===== src/rtl/dac_write_scheduler_if.sv =====
// dac_write_scheduler_if: requester handshake plus DAC pin bundle for dac_write_scheduler
interface dac_write_scheduler_if;
  logic       req_a;
  logic [7:0] data_a;
  logic       ack_a;
  logic       req_b;
  logic [7:0] data_b;
  logic       ack_b;
  logic       busy;
  logic       dac_csn;
  logic       dac_wrn;
  logic       dac_a_b;
  logic [7:0] dac_d;
  logic       dac_ldacn;
  modport master (
    output req_a, data_a, req_b, data_b,
    input  ack_a, ack_b, busy, dac_csn, dac_wrn, dac_a_b, dac_d, dac_ldacn
  );
  modport slave (
    input  req_a, data_a, req_b, data_b,
    output ack_a, ack_b, busy, dac_csn, dac_wrn, dac_a_b, dac_d, dac_ldacn
  );
endinterface


===== src/rtl/dac_write_scheduler.sv =====
// dac_write_scheduler: round-robin A/B arbiter driving parallel DAC write timing, batching A+B under one ldacn pulse
module dac_write_scheduler #(
  parameter int SETUP_CYC = 4,
  parameter int WR_CYC    = 50,
  parameter int HOLD_CYC  = 4,
  parameter int LDAC_CYC  = 8
) (
  input logic clk,
  input logic rst,
  dac_write_scheduler_if.slave bus
);
  typedef enum logic [2:0] {IDLE, SETUP, WRITE, HOLD, LOAD} state_t;
  state_t     state, state_n;
  logic [7:0] cnt, cnt_n, d, d_n;
  logic       ack_a, ack_a_n, ack_b, ack_b_n, busy, busy_n;
  logic       csn, csn_n, wrn, wrn_n, a_b, a_b_n, ldacn, ldacn_n;
  logic       last_b, last_b_n, wr_a, wr_a_n, wr_b, wr_b_n;
  logic       grant_a, grant_b, done;
  assign done = cnt == 8'd0;
  always_comb begin
    grant_a  = 1'b0;
    grant_b  = 1'b0;
    state_n  = state;
    cnt_n    = done ? cnt : cnt - 8'd1;
    ack_a_n  = 1'b0;
    ack_b_n  = 1'b0;
    csn_n    = csn;
    wrn_n    = wrn;
    ldacn_n  = ldacn;
    d_n      = d;
    a_b_n    = a_b;
    last_b_n = last_b;
    wr_a_n   = wr_a;
    wr_b_n   = wr_b;
    case (state)
      IDLE: begin
        grant_a = bus.req_a & (~bus.req_b | last_b);
        grant_b = bus.req_b & (~bus.req_a | ~last_b);
      end
      SETUP: if (done) begin
        state_n = WRITE;
        cnt_n   = 8'(WR_CYC - 1);
        wrn_n   = 1'b0;
      end
      WRITE: if (done) begin
        state_n = HOLD;
        cnt_n   = 8'(HOLD_CYC - 1);
        wrn_n   = 1'b1;
      end
      HOLD: if (done) begin
        // the channel just written is flagged, so only the other one can join the batch
        grant_a = bus.req_a & ~wr_a;
        grant_b = bus.req_b & ~wr_b;
        if (!(grant_a | grant_b)) begin
          state_n = LOAD;
          cnt_n   = 8'(LDAC_CYC - 1);
          csn_n   = 1'b1;
          ldacn_n = 1'b0;
        end
      end
      LOAD: if (done) begin
        state_n = IDLE;
        ldacn_n = 1'b1;
        wr_a_n  = 1'b0;
        wr_b_n  = 1'b0;
      end
      default: state_n = IDLE;
    endcase
    if (grant_a | grant_b) begin
      state_n  = SETUP;
      cnt_n    = 8'(SETUP_CYC - 1);
      ack_a_n  = grant_a;
      ack_b_n  = grant_b;
      d_n      = grant_b ? bus.data_b : bus.data_a;
      a_b_n    = grant_b;
      csn_n    = 1'b0;
      last_b_n = grant_b;
      wr_a_n   = wr_a | grant_a;
      wr_b_n   = wr_b | grant_b;
    end
    busy_n = state_n != IDLE;
  end
  always_ff @(posedge clk) begin
    if (!rst) begin
      state  <= IDLE;
      cnt    <= 8'd0;
      ack_a  <= 1'b0;
      ack_b  <= 1'b0;
      busy   <= 1'b0;
      csn    <= 1'b1;
      wrn    <= 1'b1;
      ldacn  <= 1'b1;
      a_b    <= 1'b0;
      d      <= 8'h00;
      last_b <= 1'b1;
      wr_a   <= 1'b0;
      wr_b   <= 1'b0;
    end else begin
      state  <= state_n;
      cnt    <= cnt_n;
      ack_a  <= ack_a_n;
      ack_b  <= ack_b_n;
      busy   <= busy_n;
      csn    <= csn_n;
      wrn    <= wrn_n;
      ldacn  <= ldacn_n;
      a_b    <= a_b_n;
      d      <= d_n;
      last_b <= last_b_n;
      wr_a   <= wr_a_n;
      wr_b   <= wr_b_n;
    end
  end
  assign bus.ack_a     = ack_a;
  assign bus.ack_b     = ack_b;
  assign bus.busy      = busy;
  assign bus.dac_csn   = csn;
  assign bus.dac_wrn   = wrn;
  assign bus.dac_a_b   = a_b;
  assign bus.dac_d     = d;
  assign bus.dac_ldacn = ldacn;
endmodule


===== src/flat_wrapper.sv =====
// flat-port wrapper written by rule: the top's interface ports become plain ports
module dac_write_scheduler_flat 
#(
  parameter int SETUP_CYC = 4,
  parameter int WR_CYC    = 50,
  parameter int HOLD_CYC  = 4,
  parameter int LDAC_CYC  = 8
)
  (clk, rst, bus_req_a, bus_data_a, bus_req_b, bus_data_b, bus_ack_a, bus_ack_b, bus_busy, bus_dac_csn, bus_dac_wrn, bus_dac_a_b, bus_dac_d, bus_dac_ldacn);
  dac_write_scheduler_if bus_i ();
  input logic clk;
  input logic rst;
  input wire logic [$bits(bus_i.req_a)-1:0] bus_req_a;
  input wire logic [$bits(bus_i.data_a)-1:0] bus_data_a;
  input wire logic [$bits(bus_i.req_b)-1:0] bus_req_b;
  input wire logic [$bits(bus_i.data_b)-1:0] bus_data_b;
  output wire logic [$bits(bus_i.ack_a)-1:0] bus_ack_a;
  output wire logic [$bits(bus_i.ack_b)-1:0] bus_ack_b;
  output wire logic [$bits(bus_i.busy)-1:0] bus_busy;
  output wire logic [$bits(bus_i.dac_csn)-1:0] bus_dac_csn;
  output wire logic [$bits(bus_i.dac_wrn)-1:0] bus_dac_wrn;
  output wire logic [$bits(bus_i.dac_a_b)-1:0] bus_dac_a_b;
  output wire logic [$bits(bus_i.dac_d)-1:0] bus_dac_d;
  output wire logic [$bits(bus_i.dac_ldacn)-1:0] bus_dac_ldacn;
  assign bus_i.req_a = bus_req_a;
  assign bus_i.data_a = bus_data_a;
  assign bus_i.req_b = bus_req_b;
  assign bus_i.data_b = bus_data_b;
  assign bus_ack_a = bus_i.ack_a;
  assign bus_ack_b = bus_i.ack_b;
  assign bus_busy = bus_i.busy;
  assign bus_dac_csn = bus_i.dac_csn;
  assign bus_dac_wrn = bus_i.dac_wrn;
  assign bus_dac_a_b = bus_i.dac_a_b;
  assign bus_dac_d = bus_i.dac_d;
  assign bus_dac_ldacn = bus_i.dac_ldacn;
  dac_write_scheduler #(.SETUP_CYC(SETUP_CYC), .WR_CYC(WR_CYC), .HOLD_CYC(HOLD_CYC), .LDAC_CYC(LDAC_CYC)) u_core (.clk(clk), .rst(rst), .bus(bus_i));
endmodule

===== config.mk =====
export PLATFORM = ihp-sg13g2
export DESIGN_NAME = dac_write_scheduler_flat
export DESIGN_NICKNAME = d
export VERILOG_FILES = /design/src/rtl/dac_write_scheduler_if.sv /design/src/rtl/dac_write_scheduler.sv /design/src/flat_wrapper.sv
export SDC_FILE = /design/constraint.sdc
export NUM_CORES = 1
export LEC_CHECK = 0
export BUFFER_PORTS_ARGS = -buffer_cell sg13g2_buf_2
export CAP_MARGIN = 20
export CORE_ASPECT_RATIO = 1.5
export CORE_MARGIN = 17
export CORE_UTILIZATION = 44
export DETAILED_ROUTE_END_ITERATION = 8
export PLACE_DENSITY = 0.65
export SLEW_MARGIN = 20
export SYNTH_ARGS = -nofsm -noshare
export SYNTH_HDL_FRONTEND = slang
export SYNTH_SLANG_ARGS = --single-unit

===== constraint.sdc =====
create_clock -name clk -period 3.1 [get_ports clk]
set_input_delay 0.62 -clock clk [delete_from_list [all_inputs] [get_ports clk]]
set_output_delay 0.62 -clock clk [all_outputs]
set_load 0.1 [all_outputs]

==> impl_metrics.py, run 1 <==
metrics = {
    "drt": {
        "metal2Wirelength_um": 2870,
        "metal3_wirelength_um": 2000,
        "routedWlPerCell_um": 20.5,
        "routed-wl-metal4_um": 55,
        "route.detailed.drc": 0,
        "finalWirelength_um": 4920,
        "via_per_inst": 5.35,
        "highest_layer": "Metal4",
        "drt_iter0_markers": 45,
        "dr.pass1.iters": 4,
        "antenna_left": 0,
        "num_vias": 1284,
    },
    "hold_path": {
        "hold_class": "register to register",
        "min_from": "u_core.wr_a$_SDFFE_PN0P_",
        "min_delay_worst_endpoint": "u_core.wr_a$_SDFFE_PN0P_",
        "hold_depth": 2,
    },
    "timing": {
        "slew_headroom_pct": 89.0,
        "fmax_mhz": 702,
        "worstMarginPinSlew_ns": 0.275,
        "fin_skew_ns": 0.00543,
        "min_period_over_period_pct": 46.0,
        "slew_violations": 0,
        "setup_viol": 0,
        "rsz0062_at_grt": "false",
        "setup_tns_ns": 0,
        "drv_fanout": 0,
        "whs_ns": 0.300,
        "finalCriticalPeriod_ns": 1.42,
        "hold_violations": 0,
    },
    "die": {
        "core_um2": 5790,
        "die_h_um": 130,
        "fp.dieW_um": 98.2,
        "taps": 0,
        "row_count": 24,
        "io_pins": 35,
        "floorplan.initialDensity_pct": 47.0,
        "die-area_um2": 12800,
    },
    "finish": {
        "multiInputGateArea_um2": 1160,
        "fill_cells": 339,
        "seqCellArea_um2": 1420,
        "diodes": 0,
        "layout-drive-gt1-share_pct": 21.3,
        "area_delta_synth_final_pct": 22.9,
        "layout.nets": 259,
    },
    "worst_setup_path": {
        "reg2reg_to": "u_core.bus.dac_d[2]$_SDFFE_PN0P_",
        "required_ns": 3.17,
        "crit_arrival_ns": 1.50,
        "path_max_fanout": 8,
        "crit_slowest_cell": "nand3_1",
        "r2r_cells": 6,
        "critical_path_class": "input pin to register",
        "end_kind": "register",
        "path_cells": "buf_2 > nand2b_1 > or4_1 > and2_1 > nand3_1 > nor4_2",
        "rrSetupSlack_ns": 1.70,
        "critPathLaunchType": "input pin",
        "slowest_delay_ns": 0.28,
        "r2r_start": "u_core.cnt[4]$_SDFF_PP0_",
    },
    "clock_tree": {
        "post_cts_resized": 0,
        "cts_tree": "built",
        "clock_latency_ns": 0.22,
        "clockBufferDepth": 2,
        "cts_sinks": 29,
        "numCtsBuffers": 9,
        "cts_hold_buffers": 0,
        "htree_levels": 3,
        "clock-root-buffer": "buf_4",
        "clkSlewWorstSetupHoldPaths_ns": 0.04,
        "cts_setup_buffers": 0,
    },
    "global_route": {
        "grt_antenna_before_repair": 0,
        "grt_pass1_vias": 1341,
        "grt_max_degree": 9,
        "grt_overflow": 0,
        "gr-usage-all-layers_pct": 5.83,
        "grt_pass1_wl_um": 8110,
    },
    "synth": {
        "synthCells": 164,
        "synth_flop_cell": "dfrbpq_1",
        "synth.most_common_cell": "dfrbpq_1",
        "ys_types": 28,
        "ys_seq_area_share_pct": 52.2,
        "yosysTopAreaCellShare_pct": 52.2,
        "yosysTopAreaCell": "dfrbpq_1",
        "synthTopCellsByArea": "dfrbpq_1 52%, a21oi_1 8.7%, o21ai_1 5.7%",
        "syn-cell-area_um2": 2720,
        "synth-warning-count": 1,
        "synth_seq_cells": 29,
        "avgSynthCellArea_um2": 16.6,
        "synth_common_cells": "29 x dfrbpq_1, 26 x a21oi_1, 17 x nor2_1, 17 x o21ai_1, 16 x nand2_1",
    },
    "power": {
        "total_leakage_power_uw": 0.164,
        "power_density_nw_per_um2": 327,
        "ir_drop_v": 0.00280,
    },
    "placed_design": {
        "io_buffers": 34,
        "gp_congestion": 0.532,
        "dp_hpwl_um": 4020,
    },
    "job": {
        "max-cap-violations": 0,
    },
    "run_status": {
        "status": "complete, no violations",
    },
}
where the power goes:
| group | switching (uW) | internal, uW | total, uW |
|---|---|---|---|
| sequential | 21.7 | 570 | 592 |
| clock | 91.7 | 109 | 201 |
| combinational | 216 | 84.2 | 300 |
cell usage in the layout (no fill, tap or decap), types with 2 or more instances in the layout:
master	n
dfrbpq_1	29
nand3b_1	2
or3_1	2
nor3_1	2
or2_1	2
nand2_1	16
a21oi_2	6
a21o_1	3
buf_4	9
o21ai_1	17
or4_1	4
nand2b_1	5
buf_2	34
a21oi_1	26
and2_1	3
buf_1	10
inv_1	8
xnor2_1	3
nand3_1	4
nor2_1	17
tiehi	29
nor2b_1	4
state kept, by name (all words and copies together) (netlist names):
name                  cells
u_core.cnt                8
u_core.bus.dac_csn        1
u_core.bus.ack_a          1
u_core.bus.dac_wrn        1
u_core.bus.dac_d          8
u_core.state              3
u_core.wr_a               1
u_core.bus.dac_ldacn      1
u_core.wr_b               1
u_core.bus.dac_a_b        1
u_core.last_b             1
u_core.bus.ack_b          1
u_core.bus.busy           1
stage by stage:
stage	utilization [%]	instance area [um^2]	power (uW)	instances	worst slack [ns]
finish	57.7	3340	1090	240	1.68
global placement	55.2	3200	893	228	1.51
detailed placement	55.2	3200	898	228	1.44
floorplan	-	2920	839	192	1.72
CTS	57.7	3340	1100	240	1.67
global route	57.7	3340	1140	240	1.56
metal layers:
metal,track usage [%],vias up
Metal1,-,712
Metal5,0,-
Metal4,0,0
Metal2,15.7,559
Metal3,8.37,13
cell families (layout without fill, tap and decap cells):
| family | count (synthesis) | after routing | share of synthesized area, % |
|---|---|---|---|
| compound gates | 53 | 53 | 19.3 |
| simple gates | 65 | 65 | 21.6 |
| buf+inv | 13 | 61 | 4.94 |
| xor+xnor | 3 | 3 | 1.60 |
| other cells | 1 | 29 | 0.267 |
| flops | 29 | 29 | 52.2 |
critical path, delay by kind of cell:
family                 cells  cell delay, ns
buffers and inverters      1            0.07
AND/OR/NAND/NOR            5            0.81
how the worst max path moves through the flow:
stage                                        to      start
3_5_place_dp         u_core.state[1]$_SDFF_PN0_  bus_req_b
3_3_place_gp   u_core.bus.dac_d[2]$_SDFFE_PN0P_  bus_req_a
2_1_floorplan        u_core.state[1]$_SDFF_PN0_  bus_req_a
5_1_grt              u_core.state[1]$_SDFF_PN0_  bus_req_b
4_1_cts              u_core.state[1]$_SDFF_PN0_  bus_req_b
6_report             u_core.state[1]$_SDFF_PN0_  bus_req_b
area by class of cell:
class | count | area share, %
Clock buffer | 9 | 3.91
Clock inverter | 3 | 0.488
Inverter | 5 | 0.814
Multi-Input combinational cell | 121 | 34.6
Sequential cell | 29 | 42.5
Tie cell | 29 | 6.29
Timing Repair Buffer | 44 | 11.4
Power figures use the tool's default switching activity.
==> inputs of run 2 (changes only) <==
--- a/config.mk
+++ b/config.mk
@@ -11,7 +11,7 @@
 export CORE_MARGIN = 17
 export CORE_UTILIZATION = 44
 export DETAILED_ROUTE_END_ITERATION = 8
-export PLACE_DENSITY = 0.65
+export PLACE_DENSITY = 0.68
 export SLEW_MARGIN = 20
 export SYNTH_ARGS = -nofsm -noshare
 export SYNTH_HDL_FRONTEND = slang
==> constraint.sdc (replaced) <==
create_clock -name clk -period 1.3 [get_ports clk]
set_input_delay 0.26 -clock clk [delete_from_list [all_inputs] [get_ports clk]]
set_output_delay 0.26 -clock clk [all_outputs]
set_load 0.1 [all_outputs]
==> impl_metrics.py, run 2 (synthesis gave the netlist of run 1 again) <==
metrics = {
    "run_status": {
        "status": "complete, no violations",
    },
    "die": {
        "fp.dieW_um": 98.2,
        "core_um2": 5790,
        "row_count": 24,
        "die-area_um2": 12800,
        "die_h_um": 130,
        "taps": 0,
        "floorplan.initialDensity_pct": 47.0,
        "io_pins": 35,
    },
    "timing": {
        "min_period_over_period_pct": 94.7,
        "finalCriticalPeriod_ns": 1.23,
        "worstMarginPinSlew_ns": 0.220,
        "slew_violations": 0,
        "fmax_mhz": 812,
        "hold_violations": 0,
        "fin_skew_ns": 0.00604,
        "drv_fanout": 0,
        "layout_setup_ws_ns": 0.0685,
        "slew_headroom_pct": 91.2,
        "setup_viol": 0,
    },
    "finish": {
        "final_common_cell": "buf_2",
        "area_delta_synth_final_pct": 26.0,
        "post-route-util_pct": 59.1,
        "fin_area_um2": 3430,
        "final_cell_mix": "36 x buf_2, 29 x dfrbpq_1, 29 x tiehi",
        "diodes": 0,
        "layout.nets": 265,
        "layout-drive-gt1-share_pct": 23.2,
        "fill_cells": 310,
    },
    "power": {
        "ir_drop_v": 0.00658,
        "power_density_nw_per_um2": 772,
        "power.total_uw": 2640,
        "total_leakage_power_uw": 0.167,
    },
    "placed_design": {
        "gp_congestion": 0.549,
        "dp_hpwl_um": 4300,
        "post_dp_cell_area_um2": 3250,
        "dp_slack_ns": 0.0818,
        "io_buffers": 34,
    },
    "worst_setup_path": {
        "rrSetupSlack_ns": 0.07,
        "end_kind": "register",
        "cp.depth": 6,
        "crit_arrival_ns": 1.32,
        "path_max_fanout": 7,
        "critPathLaunchType": "register",
        "crit_path_start": "u_core.cnt[5]$_SDFF_PP0_",
        "crit_slowest_cell": "or4_1",
        "reg2reg_to": "u_core.bus.dac_d[0]$_SDFFE_PN0P_",
        "slowest_delay_ns": 0.26,
        "r2r_cells": 6,
        "critical_path_class": "register to register",
        "crit_buf_inv": 1,
        "critical-path-top-delay-family": "simple AND/OR/NAND/NOR gates",
        "r2r_start": "u_core.cnt[5]$_SDFF_PP0_",
        "required_ns": 1.39,
        "crit_end": "u_core.bus.dac_d[0]$_SDFFE_PN0P_",
        "path_cells": "or4_1 > or4_1 > and2_1 > buf_4 > a21oi_1 > a21oi_1",
    },
    "global_route": {
        "grt_antenna_before_repair": 0,
        "grt_max_degree": 9,
        "grt_overflow": 0,
        "gr-usage-all-layers_pct": 6.22,
        "grt_pass1_wl_um": 8470,
        "grt_pass1_vias": 1343,
    },
    "clock_tree": {
        "htree_levels": 3,
        "numCtsBuffers": 9,
        "cts_tree": "built",
        "clockBufferDepth": 2,
        "clock-root-buffer": "buf_4",
        "clkSlewWorstSetupHoldPaths_ns": 0.04,
        "cts_sinks": 29,
        "clock_latency_ns": 0.22,
    },
    "hold_path": {
        "min_from": "bus_data_a[1]",
        "hold_class": "input pin to register",
    },
    "job": {
        "max-cap-violations": 0,
    },
    "drt": {
        "dr.pass1.iters": 4,
        "via_per_inst": 5.48,
        "finalWirelength_um": 5290,
        "routedWlPerCell_um": 21.5,
        "num_vias": 1348,
        "route.detailed.drc": 0,
        "antenna_left": 0,
        "drt_iter0_markers": 102,
    },
}
## run 2: cell types whose count changed in the layout (fill, tap and decap cells not counted)
cell,before,now
nor2_2,0,1
buf_4,9,11
buf_8,0,1
buf_1,10,11
buf_2,34,36
nor2_1,17,16
## run 2: area by class of cell
| type | instances | area, um^2 | share of cell area, % |
|---|---|---|---|
| clock buffers | 9 | 131 | 3.81 |
| tie cells | 29 | 210 | 6.14 |
| flip-flops and latches | 29 | 1420 | 41.5 |
| multi-input cells | 121 | 1160 | 33.9 |
| repair buffers | 50 | 459 | 13.4 |
| inverters | 5 | 27.2 | 0.794 |
| clock inverters | 3 | 16.3 | 0.477 |
## run 2: timing repair
action / 4_1_cts / 5_1_grt
setup buffers: 0 / 2
gates resized for setup: 0 / 1
setup endpoints to repair: 0 / 17
hold buffers: 0 / 0
## run 2: worst min-delay path, delay by kind of cell
family / cells / cell delay, ns
and+or+nand+nor: 1 / 0.03
AOI/OAI and AO/OA: 1 / 0.05
buffers and inverters: 1 / 0.06
## run 2: worst min path at each step
| stage | to | slack [ns] | cells past startpoint |
|---|---|---|---|
| after floorplan | u_core.wr_a$_SDFFE_PN0P_ | 0.26 | 2 |
| after global placement | u_core.wr_b$_SDFFE_PN0P_ | 0.28 | 2 |
| after detailed placement | u_core.wr_b$_SDFFE_PN0P_ | 0.28 | 2 |
| after CTS | u_core.bus.dac_d[1]$_SDFFE_PN0P_ | 0.21 | 3 |
| after global routing | u_core.bus.dac_d[1]$_SDFFE_PN0P_ | 0.19 | 3 |
| final | u_core.bus.dac_d[1]$_SDFFE_PN0P_ | 0.22 | 3 |
## run 2: power by group
part           internal (uW)  total [uW]  switching [uW]
combinational            229         758             528
clock                    259         478             218
sequential              1360        1410            49.2
total                   1850        2640             796
## run 2: metal layers
metal | vias up | wire, um | track usage, %
Metal1 | 725 | - | -
Metal2 | 576 | 3000 | 17.0
Metal3 | 47 | 2040 | 8.69
Metal4 | 0 | 246 | 0
Metal5 | - | 0 | 0
## run 2: metrics by stage
stage,cells,TNS (ns),hold slack [ns]
2_1_floorplan,192,0,0.264
3_3_place_gp,232,0,0.282
3_5_place_dp,232,0,0.284
4_1_cts,244,0,0.206
5_1_grt,246,-0.0141,0.193
6_report,246,0,0.217
==> inputs of run 3 (changes only) <==
--- a/config.mk
+++ b/config.mk
@@ -6,11 +6,11 @@
 export NUM_CORES = 1
 export LEC_CHECK = 0
 export BUFFER_PORTS_ARGS = -buffer_cell sg13g2_buf_2
-export CAP_MARGIN = 20
 export CORE_ASPECT_RATIO = 1.5
 export CORE_MARGIN = 17
 export CORE_UTILIZATION = 44
 export DETAILED_ROUTE_END_ITERATION = 8
+export GPL_TIMING_DRIVEN = 1
 export PLACE_DENSITY = 0.68
 export SLEW_MARGIN = 20
 export SYNTH_ARGS = -nofsm -noshare
==> constraint.sdc (replaced) <==
create_clock -name clk -period 1.3 [get_ports clk]
set_input_delay 0.065 -clock clk [delete_from_list [all_inputs] [get_ports clk]]
set_output_delay 0.065 -clock clk [all_outputs]
set_load 0.1 [all_outputs]
==> impl_metrics.py, run 3 (synthesis gave the netlist of run 1 again) <==
metrics = {
    "die": {
        "floorplan.initialDensity_pct": 47.0,
        "die_h_um": 130,
        "core_um2": 5790,
        "io_pins": 35,
        "die-area_um2": 12800,
        "fp.dieW_um": 98.2,
        "row_count": 24,
        "taps": 0,
    },
    "hold_path": {
        "min_delay_worst_endpoint": "u_core.bus.dac_d[4]$_SDFFE_PN0P_",
        "min_from": "bus_data_a[4]",
        "hold_depth": 3,
        "hold_class": "input pin to register",
    },
    "power": {
        "seq_power_share_pct": 53.2,
        "total_leakage_power_uw": 0.164,
        "pwr-share-comb_pct": 29.0,
        "power_switching_uw": 797,
        "ir_drop_v": 0.0102,
        "pwr-share-clk_pct": 17.8,
        "switching_share_pct": 30.1,
        "power_density_nw_per_um2": 769,
        "intPower_uw": 1850,
    },
    "finish": {
        "final_cell_mix": "36 x buf_2, 29 x dfrbpq_1, 29 x tiehi",
        "seqCellArea_um2": 1420,
        "diodes": 0,
        "area_delta_synth_final_pct": 26.7,
        "layout-drive-gt1-share_pct": 23.8,
        "multiInputGateArea_um2": 1170,
        "fin_area_um2": 3450,
        "final_common_cell": "buf_2",
        "finalNonFillerCells": 248,
        "layout.nets": 267,
        "fill_cells": 308,
    },
    "timing": {
        "setup_tns_ns": 0,
        "slew_headroom_pct": 91.2,
        "hold_violations": 0,
        "layout_setup_ws_ns": 0.0798,
        "min_period_over_period_pct": 93.9,
        "setup_viol": 0,
        "whs_ns": 0.0163,
        "drv_fanout": 0,
        "fmax_mhz": 820,
        "worstMarginPinSlew_ns": 0.220,
        "slew_violations": 0,
        "finalCriticalPeriod_ns": 1.22,
        "fin_skew_ns": 0.00289,
    },
    "drt": {
        "dr.pass1.iters": 4,
        "antenna_left": 0,
        "drt_iter0_markers": 109,
        "routedWlPerCell_um": 21.5,
        "route.detailed.drc": 0,
        "via_per_inst": 5.50,
        "finalWirelength_um": 5330,
        "num_vias": 1363,
    },
    "global_route": {
        "grt_max_degree": 9,
        "grt_pass1_wl_um": 8530,
        "grt_pass1_vias": 1361,
        "grt_antenna_before_repair": 0,
        "grt_overflow": 0,
        "gr-usage-all-layers_pct": 6.29,
    },
    "placed_design": {
        "post_dp_cell_area_um2": 3250,
        "dp_hpwl_um": 4250,
        "dp_slack_ns": 0.0700,
        "gp_congestion": 0.548,
        "io_buffers": 34,
        "dpl.cell_count": 232,
    },
    "clock_tree": {
        "clockBufferDepth": 2,
        "numCtsBuffers": 9,
        "cts_tree": "built",
        "clock-root-buffer": "buf_4",
        "clock_latency_ns": 0.22,
        "htree_levels": 3,
        "cts_hold_buffers": 0,
        "cts_sinks": 29,
        "clkSlewWorstSetupHoldPaths_ns": 0.04,
    },
    "worst_setup_path": {
        "slowest_delay_ns": 0.25,
        "crit_arrival_ns": 1.32,
        "critical-path-top-delay-family": "simple AND/OR/NAND/NOR gates",
        "critical_path_class": "register to register",
        "end_kind": "register",
        "path_max_fanout": 7,
        "rrSetupSlack_ns": 0.08,
        "required_ns": 1.40,
        "path_cells": "or4_1 > or4_1 > and2_2 > buf_4 > a21oi_1 > a21oi_1",
        "reg2reg_to": "u_core.bus.dac_d[0]$_SDFFE_PN0P_",
        "r2r_start": "u_core.cnt[5]$_SDFF_PP0_",
        "crit_slowest_cell": "or4_1",
        "crit_buf_inv": 1,
        "r2r_cells": 6,
        "critPathLaunchType": "register",
    },
    "job": {
        "max-cap-violations": 0,
    },
    "run_status": {
        "status": "complete, no violations",
    },
}
## run 3: worst min-delay path: cells and delay by family
| family | cells | cell delay (ns) |
|---|---|---|
| compound gates | 1 | 0.05 |
| buf+inv | 1 | 0.06 |
| simple gates | 1 | 0.03 |
## run 3: what timing repair did
item	in CTS	in global routing
gates resized for setup	0	3
setup buffers	0	4
endpoints found under the setup margin	0	19
## run 3: worst max-delay path by stage
stage	end	cells past startpoint	slack [ns]	from
2_1_floorplan	u_core.bus.dac_d[1]$_SDFFE_PN0P_	8	0.13	u_core.cnt[0]$_SDFF_PN0_
3_3_place_gp	u_core.bus.dac_d[0]$_SDFFE_PN0P_	6	0.09	u_core.cnt[4]$_SDFF_PP0_
3_5_place_dp	u_core.bus.dac_d[7]$_SDFFE_PN0P_	6	0.07	u_core.cnt[4]$_SDFF_PP0_
4_1_cts	u_core.bus.dac_d[0]$_SDFFE_PN0P_	6	0.06	u_core.cnt[4]$_SDFF_PP0_
5_1_grt	u_core.bus.dac_d[0]$_SDFFE_PN0P_	6	-0.03	u_core.cnt[7]$_SDFF_PP0_
6_report	u_core.bus.dac_d[0]$_SDFFE_PN0P_	6	0.08	u_core.cnt[5]$_SDFF_PP0_
## run 3: per-layer routing
| metal | vias up | track usage, % | wire [um] |
|---|---|---|---|
| Metal4 | 0 | 0 | 259 |
| Metal2 | 594 | 16.8 | 2970 |
| Metal3 | 41 | 9.10 | 2090 |
| Metal5 | - | 0 | 0 |
| Metal1 | 728 | - | - |
## run 3: stage by stage
stage | power [uW] | utilization, %
floorplan | 2000 | -
global placement | 2150 | 56.2
detailed placement | 2170 | 56.2
CTS | 2650 | 58.7
global route | 2780 | 59.5
finish | 2650 | 59.5
## run 3: power groups by stage
stage	sequential, uW	combinational, uW	clock [uW]
after floorplan	1650	348	0
after global placement	1420	732	0
after detailed placement	1420	746	0
after CTS	1410	748	494
after global routing	1420	830	532
final	1410	768	473
## run 3: final cells by class
class | count | share of cell area [%]
clock buffer | 9 | 3.79
timing repair buffer | 52 | 13.7
inverter | 5 | 0.790
sequential | 29 | 41.2
multi-input combinational | 121 | 33.9
tie | 29 | 6.11
clock inverter | 3 | 0.474
